`config.mk`:
```
export PLATFORM = asap7
export DESIGN_NAME = demux1to2_32bit_buf
export DESIGN_NICKNAME = d
export VERILOG_FILES = /design/src/rtl/demux1to2_32bit_buf.sv
export SDC_FILE = /design/constraint.sdc
export NUM_CORES = 1
export LEC_CHECK = 0
export BUFFER_PORTS_ARGS = -buffer_cell BUFx2_ASAP7_75t_R
export CORE_UTILIZATION = 35
export CORNER = TC
export DETAILED_ROUTE_END_ITERATION = 8
export PLACE_DENSITY = 0.63
export SLEW_MARGIN = 10
export SYNTH_ARGS = -nofsm -noshare
export SYNTH_HDL_FRONTEND = slang
export SYNTH_SLANG_ARGS = --single-unit
```
`constraint.sdc`:
```
# times in ps, capacitances in fF
create_clock -name CLK -period 530 [get_ports CLK]
set_clock_uncertainty 5 [all_clocks]
set_input_delay 53 -clock CLK [delete_from_list [all_inputs] [get_ports CLK]]
set_output_delay 53 -clock CLK [all_outputs]
set_load 2 [all_outputs]
```
`src/rtl/demux1to2_32bit_buf.sv`:
```
// Buffered 1-to-2 demultiplexer: one 32-bit input stream is steered by IN_SEL
// into one of two independent FIFOs, each drained through its own handshake.
module demux1to2_32bit_buf #(
    parameter int DEPTH = 2,
    parameter int CNTW  = $clog2(DEPTH) + 1
) (
    input  logic            CLK,
    input  logic            RESET,
    input  logic [31:0]     IN_DATA,
    input  logic            IN_SEL,
    input  logic            IN_VALID,
    output logic            IN_READY,
    output logic [31:0]     OUT1_DATA,
    output logic            OUT1_VALID,
    input  logic            OUT1_READY,
    output logic [CNTW-1:0] OUT1_COUNT,
    output logic [31:0]     OUT2_DATA,
    output logic            OUT2_VALID,
    input  logic            OUT2_READY,
    output logic [CNTW-1:0] OUT2_COUNT
);

    localparam int PW = $clog2(DEPTH);
    localparam logic [CNTW-1:0] FULL_CNT = CNTW'(DEPTH);

    // Handshakes: a word moves on a rising edge only when valid && ready are both
    // high; IN_READY looks at IN_SEL and registered occupancy only, never at OUTk_READY.

    logic [1:0][DEPTH-1:0][31:0] mem_q, mem_d;
    logic [1:0][PW-1:0]          wr_ptr_q, wr_ptr_d;
    logic [1:0][PW-1:0]          rd_ptr_q, rd_ptr_d;
    logic [1:0][CNTW-1:0]        cnt_q, cnt_d;

    logic [1:0] full;
    logic [1:0] nonempty;
    logic [1:0] sel_oh;
    logic [1:0] out_ready;
    logic [1:0] push;
    logic [1:0] pop;

    assign sel_oh    = {IN_SEL, ~IN_SEL};
    assign out_ready = {OUT2_READY, OUT1_READY};

    always_comb begin
        full     = '0;
        nonempty = '0;
        mem_d    = mem_q;
        wr_ptr_d = wr_ptr_q;
        rd_ptr_d = rd_ptr_q;
        cnt_d    = cnt_q;

        for (int k = 0; k < 2; k++) begin
            full[k]     = (cnt_q[k] == FULL_CNT);
            nonempty[k] = (cnt_q[k] != '0);
        end

        // A full channel refuses the push even if it pops on the same edge.
        IN_READY = ~|(full & sel_oh);
        push     = sel_oh & {2{IN_VALID & IN_READY}};
        pop      = nonempty & out_ready;

        for (int k = 0; k < 2; k++) begin
            if (push[k]) begin
                mem_d[k][wr_ptr_q[k]] = IN_DATA;
                wr_ptr_d[k]           = wr_ptr_q[k] + PW'(1);
            end
            if (pop[k]) begin
                rd_ptr_d[k] = rd_ptr_q[k] + PW'(1);
            end
            case ({push[k], pop[k]})
                2'b10:   cnt_d[k] = cnt_q[k] + CNTW'(1);
                2'b01:   cnt_d[k] = cnt_q[k] - CNTW'(1);
                default: cnt_d[k] = cnt_q[k];
            endcase
        end
    end

    always_ff @(posedge CLK or posedge RESET) begin
        if (RESET) begin
            mem_q    <= '0;
            wr_ptr_q <= '0;
            rd_ptr_q <= '0;
            cnt_q    <= '0;
        end else begin
            mem_q    <= mem_d;
            wr_ptr_q <= wr_ptr_d;
            rd_ptr_q <= rd_ptr_d;
            cnt_q    <= cnt_d;
        end
    end

    assign OUT1_DATA  = mem_q[0][rd_ptr_q[0]];
    assign OUT1_VALID = nonempty[0];
    assign OUT1_COUNT = cnt_q[0];
    assign OUT2_DATA  = mem_q[1][rd_ptr_q[1]];
    assign OUT2_VALID = nonempty[1];
    assign OUT2_COUNT = cnt_q[1];

endmodule

```
Word level (Yosys, flattened, before mapping)
Cells that the tools add are included.
{ "totals": {"inputBits": 38, "reg_bits": 136, "wordCells": 55, "output_inout_bits": 71} }
{ "classes": {"reduce_logical": 8, "eq_ne": 6, "order_cmp": 6, "n_addsub": 8, "n_mux": 12, "bitwise": 5} }
{ "ops": {"columns": ["cell", "n"], "rows": [
  ["32-bit two-way mux", 6],
  ["64-bit bitwise mux", 2],
  ["32-bit demux with 1-bit select", 2],
  ["2-bit equality test, second input constant", 4],
  ["1-bit by 2-bit < comparator with 1-bit output, second input constant", 4],
  ["2-bit one-hot mux with 2 select lines", 2],
  ["2-bit nonzero test", 4],
  ["2-bit AND", 3],
  ["1-bit adder, second input constant", 4],
  ["2-bit by 1-bit adder with 2-bit output, second input constant", 2],
  ["2-bit by 1-bit equality test with 1-bit output, second input constant", 2],
  ["2-bit by 1-bit subtractor with 2-bit output, second input constant", 2],
  ["1-bit greater-or-equal comparator, second input constant", 2],
  ["1-bit logical AND", 2],
  ["2-bit OR reduction", 1],
  ["1-bit AND", 1],
  ["1-bit zero test", 1],
  ["1-bit inverter", 1]
]} }

Depth between registers and ports, before layout
Gate-level depths: netlist of run 1.
{ "logic_depth": {"depth_word": 8, "mapped_depth": 7, "ltp_nobuf": 4} }

Least setup slack after synthesis of run 1
No wires, ideal clock.
{ "synth_timing": {"kind": "register to register", "from": "register cnt_q (netlist bit OUT1_COUNT[0])", "to": "register mem_q[61] in the netlist's numbering", "n_path_buf": 2, "arrival_time_ps": 218.6, "setup_slack_ps": 287.4, "path_stages_with_launch": 7, "period_less_slack_ps": 242.6, "setup_ps": 19.0, "t_required_ps": 506.0, "cell_sequence": "DFFASRHQNx1 > INVx2 > OA211x2 > BUFx6f > BUFx6f > AO21x1 > OA21x2"} }
{ "synth_between": {"elab_chain_cells": 6} }
{ "synth_rtl": {"columns": ["item", "line", "text"], "rows": [
  ["from (decl)", "32", "logic [1:0][CNTW-1:0] cnt_q, cnt_d;"],
  ["from (signal assigned)", "88", "cnt_q <= cnt_d;"],
  ["2-bit equality test", "53", "full[k] = (cnt_q[k] == FULL_CNT);"],
  ["2-bit AND", "58", "IN_READY = ~|(full & sel_oh);"],
  ["2-bit OR reduction", "58", null],
  ["1-bit zero test", "58", null],
  ["1-bit AND", "59", "push = sel_oh & {2{IN_VALID & IN_READY}};"],
  ["2-bit AND", "59", null],
  ["to (signal assigned)", "85", "mem_q <= mem_d;"],
  ["to (decl)", "29", "logic [1:0][DEPTH-1:0][31:0] mem_q, mem_d;"]
]} }
Every way passes these cells.
A chain may end at the register's enable or synchronous reset.

Worst setup path in the final report of run 1
{ "layout_timing": {"from": "register rd_ptr_q[1] in the netlist's numbering", "to": "output port OUT2_DATA[11]"} }
{ "layout_between": {"elab_chain_cells": 2} }
{ "layout_rtl": {"columns": ["item", "line", "text"], "rows": [
  ["from (decl)", "31", "logic [1:0][PW-1:0] rd_ptr_q, rd_ptr_d;"],
  ["from (signal assigned)", "87", "rd_ptr_q <= rd_ptr_d;"],
  ["32-bit two-way mux (implied by the code) (2 in series)", "95", "assign OUT2_DATA = mem_q[1][rd_ptr_q[1]];"],
  ["to (decl)", "17", "output logic [31:0] OUT2_DATA,"]
]} }
Every way passes these cells. The select of a mux whose other input is x is not followed.

==> metrics.txt, run 1 <==
final hold violations=0; post-synthesis sequential element count=around 140; overall power after layout=around 1.8 mW; cell with the biggest individual delay on the critical path=DFFASRHQNx1; DRT Pass-1 Iters=3; critical path type=reg2out; most common cell after layout, fill and taps aside=OA21x2; Die Area=about 360 um^2; Routed Antenna Nets=0; proportion of synthesized chip area in sequential cells=0.505; layer with the highest usage=M2; cell area after placement=116 um^2; M2 track demand over resource in global routing=0.176; element type at the critical path end=output pin; layout net count=roughly 1000; clock root cell=BUFx4; placer congestion estimate=~0.52; number of endpoints failing setup at the final stage=0; worst ir drop on vdd=roughly 3.4 mV; Clk Latency, worst-skew pair=around 83 ps; clock buffer count from CTS=17; M4 usage in global routing=0.0248; area overhead of the layout relative to synthesis=20.5%; Core Box Area=between 200 and 300 um^2; site row count=between 60 and 70; Synth Instances=715; final critical delay including setup and external delays=about 370 ps; DR iter-0 viols=between 150 and 200; async set or reset register ratio after synthesis=1.00; total number of yosys warnings=1; Total Routed Length=~2100 um; worst-margin pin slew=between 200 and 250 ps; Worst path depth=4; main flop type after synthesis=DFFASRHQNx1; area of the mapped netlist=102 um^2; pin count of the biggest net entering global routing=91; Synth area leaders=DFFASRHQNx1 51%, OA21x2 19%, NAND2x1 12%; clk sink count=136; Req. time, crit path=472 ps; die outline height=19.1 um; kind of start point of the critical path=register; via count of the first global-routing pass=6385; leak pwr=around 83 nW; most frequent cells in the layout=194 x OA21x2, 146 x BUFx2, 136 x DFFASRHQNx1, 136 x TIEHIx1, 135 x NAND2x1; outcome=complete, no violations; count of pins on the block boundary=roughly 110; CTS tree=built; remaining design rule violation count=0; CTS resizes=0; Worst slew margin=0.231; remaining global-route overflow=0; worst-path maximum fanout=45; DR vias=approximately 7100; area of all placed cells without fillers=around 120 um^2; Initial Util=0.358; combined buffer and inverter count along the critical path=2; arrival time reported for the critical path endpoint=~310 ps; Yosys top cell by area=DFFASRHQNx1; half-perimeter wire length of the detailed placement result=1380 um; number of diodes=0; share of the synthesized area in the top cell type=0.505; worst hold path type=in2async; Setup Slack @ Placement=169 ps; horizontal extent of the die=~19 um; # Max-Cap Violations=0; list of cells traversed by the critical path=BUFx3 > NAND2x1 > OA21x2 > BUFx2; number of port buffers=108; clock buffer depth=2; clock transition at the registers of the reported paths=~14 ps; Distinct cells, synth=23; largest delay contributor family on the critical path=buffers and inverters; Global Route Usage Sum=0.0714; Avg Cell Area, Syn=~0.14 um^2; maximum level of the CTS H-tree=4; cell area power density=about 15000 mW/mm^2; M3 track demand over resource in global routing=0.130; vias per cell=roughly 6.4; fraction of the cycle the final worst path needs=0.701; number of cells on the worst reg-to-reg path=4; Critical Path Max Stage Delay=between 60 and 70 ps; highest achievable clock rate=between 2000 and 3000 MHz; worst path setup slack after routing=between 150 and 200 ps; setup repair after global routing missed its margin=no; postcts setup bufs=0; Total Negative Setup Slacks=0 ps; fraction of final layout cells sized beyond drive strength 1=0.401; global-route wire length before repair=3330 um; Final Slew Violations=0; post-DR wirelength/cell=approximately 1.9 um
==> cells in the mapped netlist, drive strengths merged (2+ instances only) <==
master / count
AND2: 3
AND3: 4
AO21: 67
AO211: 2
AO32: 2
BUF: 50
DFFASRHQN: 136
INV: 107
NAND2: 135
OA21: 194
OA211: 2
OR3: 3
XNOR2: 4
==> metal layers <==
layer	up-vias	wire, um	part of all wire
M1	2668	-	-
M2	3931	886	0.42
M3	403	945	0.45
M4	65	199	0.095
M5	0	61	0.029
M6	0	0	0
M7	-	0	0
==> cell type report <==
| cell class | count | area (um^2) |
|---|---|---|
| clock buffer | 28 | 4.94 |
| clock inverter | 1 | 0.0729 |
| fill | 1462 | 162 |
| inverter | 107 | 4.78 |
| multi-input combinational | 421 | 40.4 |
| sequential | 136 | 51.6 |
| tap | 124 | 3.62 |
| tie | 136 | 5.95 |
| timing repair buffer | 156 | 11.6 |
==> stage by stage <==
| step | hold WS, ps | std cells | util |
|---|---|---|---|
| finish | 5.83 | 1109 | 0.432 |
| CTS | 8.18 | 1109 | 0.432 |
| global route | 4.63 | 1109 | 0.432 |
| detailed placement | 65.2 | 1046 | 0.406 |
| global placement | 65.0 | 1046 | 0.406 |
| floorplan | 58.5 | 850 | - |
==> where the power goes <==
part	internal (mW)	total, mW	switching [mW]	leakage [nW]
combinational	0.460	0.854	0.393	49.8
clock	0.186	0.299	0.112	7.19
sequential	0.535	0.639	0.104	25.6
==> cells by family (layout without fill, tap and decap cells) <==
logic type             Yosys count  count (layout)  synth area share
AO/OA/AOI/OAI                  268             268             0.262
XOR/XNOR                         4               4           0.00629
buffers and inverters          157             292            0.0980
flip-flops                     136             136             0.505
other                            1             136          0.000429
AND/OR/NAND/NOR                149             149             0.128
==> registers in the layout (all words and copies together) (netlist names) <==
| signal | flops |
|---|---|
| OUT1_COUNT | 2 |
| mem_q | 128 |
| OUT2_COUNT | 2 |
| rd_ptr_q | 2 |
| wr_ptr_q | 2 |
==> path summary, 6_finish.rpt <==
kind | startpoint | to | slack, ps
setup / recovery | rd_ptr_q[1] | OUT2_DATA[11] | 158
hold / removal | RESET | mem_q[49] | 6
max in group asynchronous | RESET | mem_q[100] | 370
hold reg to reg | mem_q[112] | mem_q[112] | 65
setup reg to reg | OUT2_COUNT[1] | mem_q[126] | 160
min in group CLK | IN_DATA[5] | mem_q[37] | 10
==> repair_timing <==
| item | in CTS | in global routing |
|---|---|---|
| setup endpoints to repair | 0 | 0 |
| endpoints found under the hold margin | 130 | 0 |
| hold buffers | 34 | 0 |
No activity file was read; power rests on OpenSTA's default activity.
==> inputs of run 2 (changes only) <==
--- a/config.mk
+++ b/config.mk
@@ -5,6 +5,7 @@
 export SDC_FILE = /design/constraint.sdc
 export NUM_CORES = 1
 export LEC_CHECK = 0
+export ABC_AREA = 1
 export BUFFER_PORTS_ARGS = -buffer_cell BUFx2_ASAP7_75t_R
 export CORE_UTILIZATION = 35
 export CORNER = TC
==> constraint.sdc (replaced) <==
# times in ps, capacitances in fF
create_clock -name CLK -period 374 [get_ports CLK]
set_clock_uncertainty 5 [all_clocks]
set_input_delay 37.4 -clock CLK [delete_from_list [all_inputs] [get_ports CLK]]
set_output_delay 37.4 -clock CLK [all_outputs]
set_load 2 [all_outputs]
==> metrics.txt, run 2 <==
kind of start point of the critical path=register (unchanged); leak pwr=87.9 nW (was 82.6 nW); Global Route Usage Sum=0.0711 (was 0.0714); switching power=0.971 mW (was 0.610 mW); flip-flop count of the largest register, all copies and words added=128 (unchanged); cell internal pwr=1.48 mW (was 1.18 mW); Core Box Area=301 um^2 (was 285 um^2); final critical delay including setup and external delays=approximately 350 ps; final hold violations=0 (unchanged); async set or reset register ratio after synthesis=1.00 (unchanged); overall power after layout=2.45 mW (was 1.79 mW); minimum hold slack=4.93 ps (was 5.83 ps); most common cell after layout, fill and taps aside=NAND2x1 (was OA21x2); setup repair after global routing missed its margin=no (unchanged); clock transition at the registers of the reported paths=16 ps (was 14 ps); maximum level of the CTS H-tree=4 (unchanged); horizontal extent of the die=19.5 um (was 19.1 um); number of port buffers=108 (unchanged); Die Area=380 um^2 (was 364 um^2); fraction of the cycle the final worst path needs=0.928; count of pins on the block boundary=109 (unchanged); clock buffer depth=2 (unchanged); register bank with the most flops=mem_q (unchanged); clk sink count=136 (unchanged); fraction of final layout cells sized beyond drive strength 1=0.259 (was 0.401); Avg Cell Area, Syn=0.143 um^2 (about the same); Routed Antenna Nets=0 (unchanged); DR iter-0 viols=135 (was 154); area overhead of the layout relative to synthesis=24.9% (was 20.5%); remaining global-route overflow=0 (unchanged); worst path setup slack after routing=27.1 ps (was 158 ps); Initial Util=0.355 (was 0.358); switch share=0.397 (was 0.341); main flop type after synthesis=DFFASRHQNx1 (unchanged); worst ir drop on vdd=5.33 mV (was 3.39 mV); area of the mapped netlist=107 um^2 (was 102 um^2); Yosys top cell by area=DFFASRHQNx1 (unchanged); Total Negative Setup Slacks=0 ps (unchanged); Comb power frac=0.458 (was 0.477); number of endpoints failing setup at the final stage=0 (unchanged); most common cell in the synthesized netlist=NAND2x1 (was OA21x2); highest achievable clock rate=slightly below 3000 MHz; pin count of the biggest net entering global routing=71 (was 91); global-route wire length before repair=3470 um (was 3330 um); clock root cell=BUFx4 (unchanged); worst-margin pin slew=209 ps (was 246 ps); Worst slew margin=0.347 (was 0.231); layout net count=1093 (was 1013); CTS tree=built (unchanged); site row count=64 (was 62); arrival time reported for the critical path endpoint=305 ps (was 314 ps); via count of the first global-routing pass=6751 (was 6385); DR vias=7293 (was 7067); placer congestion estimate=0.532 (was 0.520); post-DR wirelength/cell=1.82 um (was 1.89 um); Synth area leaders=DFFASRHQNx1 48%, NAND2x1 17%, AO21x1 8.0% (was DFFASRHQNx1 51%, OA21x2 19%, NAND2x1 12%); total number of yosys warnings=1 (unchanged); Distinct cells, synth=24 (was 23); outcome=complete, no violations (unchanged); CTS resizes=0 (unchanged); M4 WL=148 um (was 199 um); area used by multi-input combinational logic=47.7 um^2 (was 40.4 um^2); half-perimeter wire length of the detailed placement result=1480 um (was 1380 um); Total Routed Length=2180 um (was 2090 um); # Max-Cap Violations=0 (unchanged); cell area after placement=123 um^2 (was 116 um^2); remaining design rule violation count=0 (unchanged); sequential cell area=51.6 um^2 (unchanged); share of the synthesized area in the top cell type=0.481 (was 0.505); Req. time, crit path=332 ps (was 472 ps); number of fill cells=1610 (was 1462); critical path type=reg2out (unchanged); number of diodes=0 (unchanged); Clk Latency, worst-skew pair=84 ps (was 83 ps); Setup Slack @ Placement=51.4 ps (was 169 ps); worst-path maximum fanout=65 (was 45); clock buffer count from CTS=17 (unchanged); area of all placed cells without fillers=134 um^2 (was 123 um^2); Synth Instances=747 (was 715); Final Slew Violations=0 (unchanged); vias per cell=6.10 (was 6.37); total routed wire length on the M2 layer=933 um (was 886 um); cell area power density=18300 mW/mm^2 (was 14600 mW/mm^2); worst hold path type=in2reg (was in2async); DRT Pass-1 Iters=3 (unchanged); sequential power share=0.364 (was 0.357); top cell types by occurrence after synthesis=204 x NAND2x1, 136 x DFFASRHQNx1, 98 x AO21x1 (was 194 x OA21x2, 136 x DFFASRHQNx1, 135 x NAND2x1); post-synthesis sequential element count=136 (unchanged); total M3 wirelength after detailed routing=1040 um (was 945 um); die outline height=19.5 um (was 19.1 um); element type at the critical path end=output pin (unchanged); proportion of synthesized chip area in sequential cells=0.481 (was 0.505); most frequent cells in the layout=204 x NAND2x1, 181 x BUFx2, 136 x DFFASRHQNx1, 136 x TIEHIx1, 98 x AO21x1 (was 194 x OA21x2, 146 x BUFx2, 136 x DFFASRHQNx1, 136 x TIEHIx1, 135 x NAND2x1); clock share of power=0.178 (was 0.167)
## run 2: cell types whose count changed in the layout (fill, tap and decap cells not counted), sizes merged, moves of 3 or more
cell / change
AND3: -3
AO21: +31
AOI21: +3
BUF: +36
INV: -24
NAND2: +99
NAND3: +4
NOR2: +71
OA21: -193
OAI21: +68
OR3: -3
XOR2: +4
## run 2: through the flow
stage | std cells | utilization
6_report | 1196 | 0.444
2_1_floorplan | 882 | -
4_1_cts | 1196 | 0.444
3_3_place_gp | 1092 | 0.408
3_5_place_dp | 1092 | 0.408
5_1_grt | 1196 | 0.444
## run 2: what timing repair did
| action | in CTS | in global routing |
|---|---|---|
| hold endpoints to repair | 200 | 0 |
| hold buffers | 72 | 0 |
| setup buffers | 0 | 0 |
## run 2: kinds of logic (layout without fill, tap and decap cells)
family	after synthesis	count (layout)	synth area share
and+or+nand+nor	314	314	0.278
AOI/OAI and AO/OA	170	170	0.158
DFF	136	136	0.481
buffers and inverters	120	306	0.0723
xor gates and xnor gates	6	6	0.00899
other	1	136	0.000408
## run 2: path summary, 6_finish.rpt
| path | from | end | slack (ps) | cells after the start |
|---|---|---|---|---|
| min reg2reg | mem_q[12] | mem_q[12] | 51 | 1 |
| max reg2reg | OUT1_COUNT[1] | mem_q[46] | 44 | 7 |
| min in group asynchronous | RESET | mem_q[23] | 13 | 4 |
| max in group asynchronous | RESET | mem_q[79] | 231 | 5 |
| max | rd_ptr_q[0] | OUT1_DATA[14] | 27 | 4 |
| min | IN_SEL | OUT1_COUNT[0] | 5 | 5 |
## run 2: worst max-delay path: stages (launching register included)
cell and delay, ps:
DFFASRHQNx1 59, BUFx6f 47, NOR2x1 30, AO21x1 29, BUFx2 23
## run 2: layout make-up
class | count | share of cell area
Timing Repair Buffer | 198 | 0.117
Clock buffer | 22 | 0.0316
Tap cell | 128 | 0.0279
Multi-Input combinational cell | 490 | 0.357
Clock inverter | 10 | 0.0105
Tie cell | 136 | 0.0445
Sequential cell | 136 | 0.385
Inverter | 76 | 0.0259
## run 2: power by group through the flow
stage	clock (mW)	sequential, mW	combinational (mW)
6_report	0.437	0.892	1.12
4_1_cts	0.443	0.893	1.14
5_1_grt	0.457	0.905	1.19
3_3_place_gp	0	0.900	1.11
3_5_place_dp	0	0.902	1.12
2_1_floorplan	0	0.877	0.872
## run 2: metal layers
metal	vias to the layer above	part of all wire	track usage
M6	0	0	0
M7	-	0	0
M3	296	0.48	0.137
M5	0	0.027	0.0161
M1	2787	-	-
M4	68	0.068	0.0213
M2	4142	0.43	0.175
==> inputs of run 3 (changes only) <==
==> constraint.sdc (replaced) <==
# times in ps, capacitances in fF
create_clock -name CLK -period 374 [get_ports CLK]
set_clock_uncertainty 5 [all_clocks]
set_input_delay 74.8 -clock CLK [delete_from_list [all_inputs] [get_ports CLK]]
set_output_delay 74.8 -clock CLK [all_outputs]
set_load 2 [all_outputs]
==> metrics.txt, run 3 (synthesis gave the netlist of run 2 again) <==
cell area after placement=123 um^2 (about the same); fraction of the cycle the final worst path needs=0.958 (was 0.928); most common cell after layout, fill and taps aside=NAND2x1 (unchanged); DR vias=6991 (was 7293); clock transition at the registers of the reported paths=16 ps (about the same); DRT Pass-1 Iters=3 (unchanged); maximum level of the CTS H-tree=4 (unchanged); final hold violations=0 (unchanged); hold-fix buffers at CTS=0 (was 72); via count of the first global-routing pass=6536 (was 6751); Die Area=380 um^2 (unchanged); number of endpoints failing setup at the final stage=0 (unchanged); DR iter-0 viols=108 (was 135); worst-margin pin slew=172 ps (was 209 ps); # Max-Cap Violations=0 (unchanged); clock buffer depth=2 (unchanged); worst hold path type=in2async (was in2reg); fraction of final layout cells sized beyond drive strength 1=0.208 (was 0.259); list of cells traversed by the critical path=BUFx5 > NOR2x1 > AO21x1 > BUFx2 (was BUFx6f > NOR2x1 > AO21x1 > BUFx2); switch share=0.400 (was 0.397); Global Route Usage Sum=0.0710 (was 0.0711); Core Box Area=301 um^2 (unchanged); cell with the biggest individual delay on the critical path=DFFASRHQNx1 (unchanged); register bank with the most flops=mem_q (unchanged); horizontal extent of the die=19.5 um (unchanged); kind of start point of the critical path=register (unchanged); Total Routed Length=2150 um (was 2180 um); post-DR wirelength/cell=1.91 um (was 1.82 um); switching power=0.967 mW (was 0.971 mW); clock root cell=BUFx4 (unchanged); CTS resizes=0 (unchanged); setup repair after global routing missed its margin=no (unchanged); Total Negative Setup Slacks=0 ps (unchanged); placer congestion estimate=0.534 (was 0.532); clock buffer count from CTS=17 (unchanged); count of pins on the block boundary=109 (unchanged); arrival time reported for the critical path endpoint=279 ps (was 305 ps); overall power after layout=2.42 mW (was 2.45 mW); cell area power density=18900 mW/mm^2 (was 18300 mW/mm^2); area of all placed cells without fillers=128 um^2 (was 134 um^2); CTS tree=built (unchanged); half-perimeter wire length of the detailed placement result=1500 um (was 1480 um); Worst slew margin=0.461 (was 0.347); Routed Antenna Nets=0 (unchanged); Clk Latency, worst-skew pair=85 ps (was 84 ps); global-route wire length before repair=3430 um (was 3470 um); die outline height=19.5 um (unchanged); final critical delay including setup and external delays=358 ps (was 347 ps); leak pwr=82.0 nW (was 87.9 nW); pin count of the biggest net entering global routing=66 (was 71); cell internal pwr=1.45 mW (was 1.48 mW); combined buffer and inverter count along the critical path=2 (unchanged); layout net count=1024 (was 1093); Comb power frac=0.457 (was 0.458); largest delay contributor family on the critical path=buffers and inverters (unchanged); site row count=64 (unchanged); flip-flop count of the largest register, all copies and words added=128 (unchanged); outcome=complete, no violations (unchanged); remaining design rule violation count=0 (unchanged); most frequent cells in the layout=204 x NAND2x1, 136 x DFFASRHQNx1, 136 x TIEHIx1 (was 204 x NAND2x1, 181 x BUFx2, 136 x DFFASRHQNx1, 136 x TIEHIx1, 98 x AO21x1); highest achievable clock rate=2790 MHz (was 2880 MHz); Req. time, crit path=294 ps (was 332 ps); clock share of power=0.175 (was 0.178); element type at the critical path end=output pin (unchanged); remaining global-route overflow=0 (unchanged); area overhead of the layout relative to synthesis=19.8% (was 24.9%); number of port buffers=108 (unchanged); worst ir drop on vdd=4.12 mV (was 5.33 mV); Final Slew Violations=0 (unchanged); postcts setup bufs=0 (unchanged); number of diodes=0 (unchanged); clk sink count=136 (unchanged); Initial Util=0.355 (unchanged); critical path type=reg2out (unchanged); Critical Path Max Stage Delay=64 ps (was 59 ps); sequential power share=0.368 (was 0.364); worst-path maximum fanout=27 (was 65); vias per cell=6.20 (was 6.10)
[run 3: area by class of cell]
type | count | area, um^2
Tie cell | 136 | 5.95
Tap cell | 128 | 3.73
Fill cell | 1552 | 173
Timing Repair Buffer | 129 | 10.4
Clock inverter | 12 | 1.50
Clock buffer | 20 | 3.92
Inverter | 76 | 3.47
Sequential cell | 136 | 51.6
Multi-Input combinational cell | 490 | 47.7
[run 3: worst register-to-register path, stage delays in order (launching register included)]
cell and delay, ps:
DFFASRHQNx1 92, INVx6 16, AOI21x1 27, NAND2x2 25, NOR2x2 45, BUFx6f 55
NAND2x2 26, OAI21x1 10
[run 3: path summary, 6_finish.rpt]
kind / slack [ps] / start / end / depth (start not counted)
max: 16 / rd_ptr_q[1] / OUT2_DATA[12] / 4
min: 7 / RESET / mem_q[23] / 2
min reg2reg: 51 / mem_q[10] / mem_q[10] / 1
min in group CLK: 14 / IN_DATA[29] / mem_q[93] / 3
max reg2reg: 53 / OUT1_COUNT[1] / mem_q[44] / 7
max in group asynchronous: 238 / RESET / mem_q[79] / 3
[run 3: routing by layer]
| metal | global-route usage | routed length [um] |
|---|---|---|
| M2 | 0.172 | 922 |
| M7 | 0 | 0 |
| M6 | 0 | 0 |
| M4 | 0.0224 | 155 |
| M3 | 0.135 | 1010 |
| M5 | 0.0193 | 66 |
[run 3: power by group through the flow]
stage | sequential [mW] | combinational (mW) | clock, mW
2_1_floorplan | 0.877 | 0.872 | 0
5_1_grt | 0.907 | 1.18 | 0.442
3_5_place_dp | 0.902 | 1.12 | 0
3_3_place_gp | 0.901 | 1.11 | 0
6_report | 0.892 | 1.11 | 0.422
4_1_cts | 0.894 | 1.12 | 0.428
[run 3: through the flow]
stage | util | setup slack (ps) | std cells | hold WS [ps]
after floorplan | - | 111 | 882 | 49.8
after CTS | 0.425 | 2.76 | 1127 | 9.71
final | 0.426 | 15.7 | 1127 | 6.85
after global routing | 0.426 | 3.06 | 1127 | 6.99
after detailed placement | 0.407 | 52.5 | 1095 | 51.8
after global placement | 0.407 | 56.5 | 1095 | 51.3
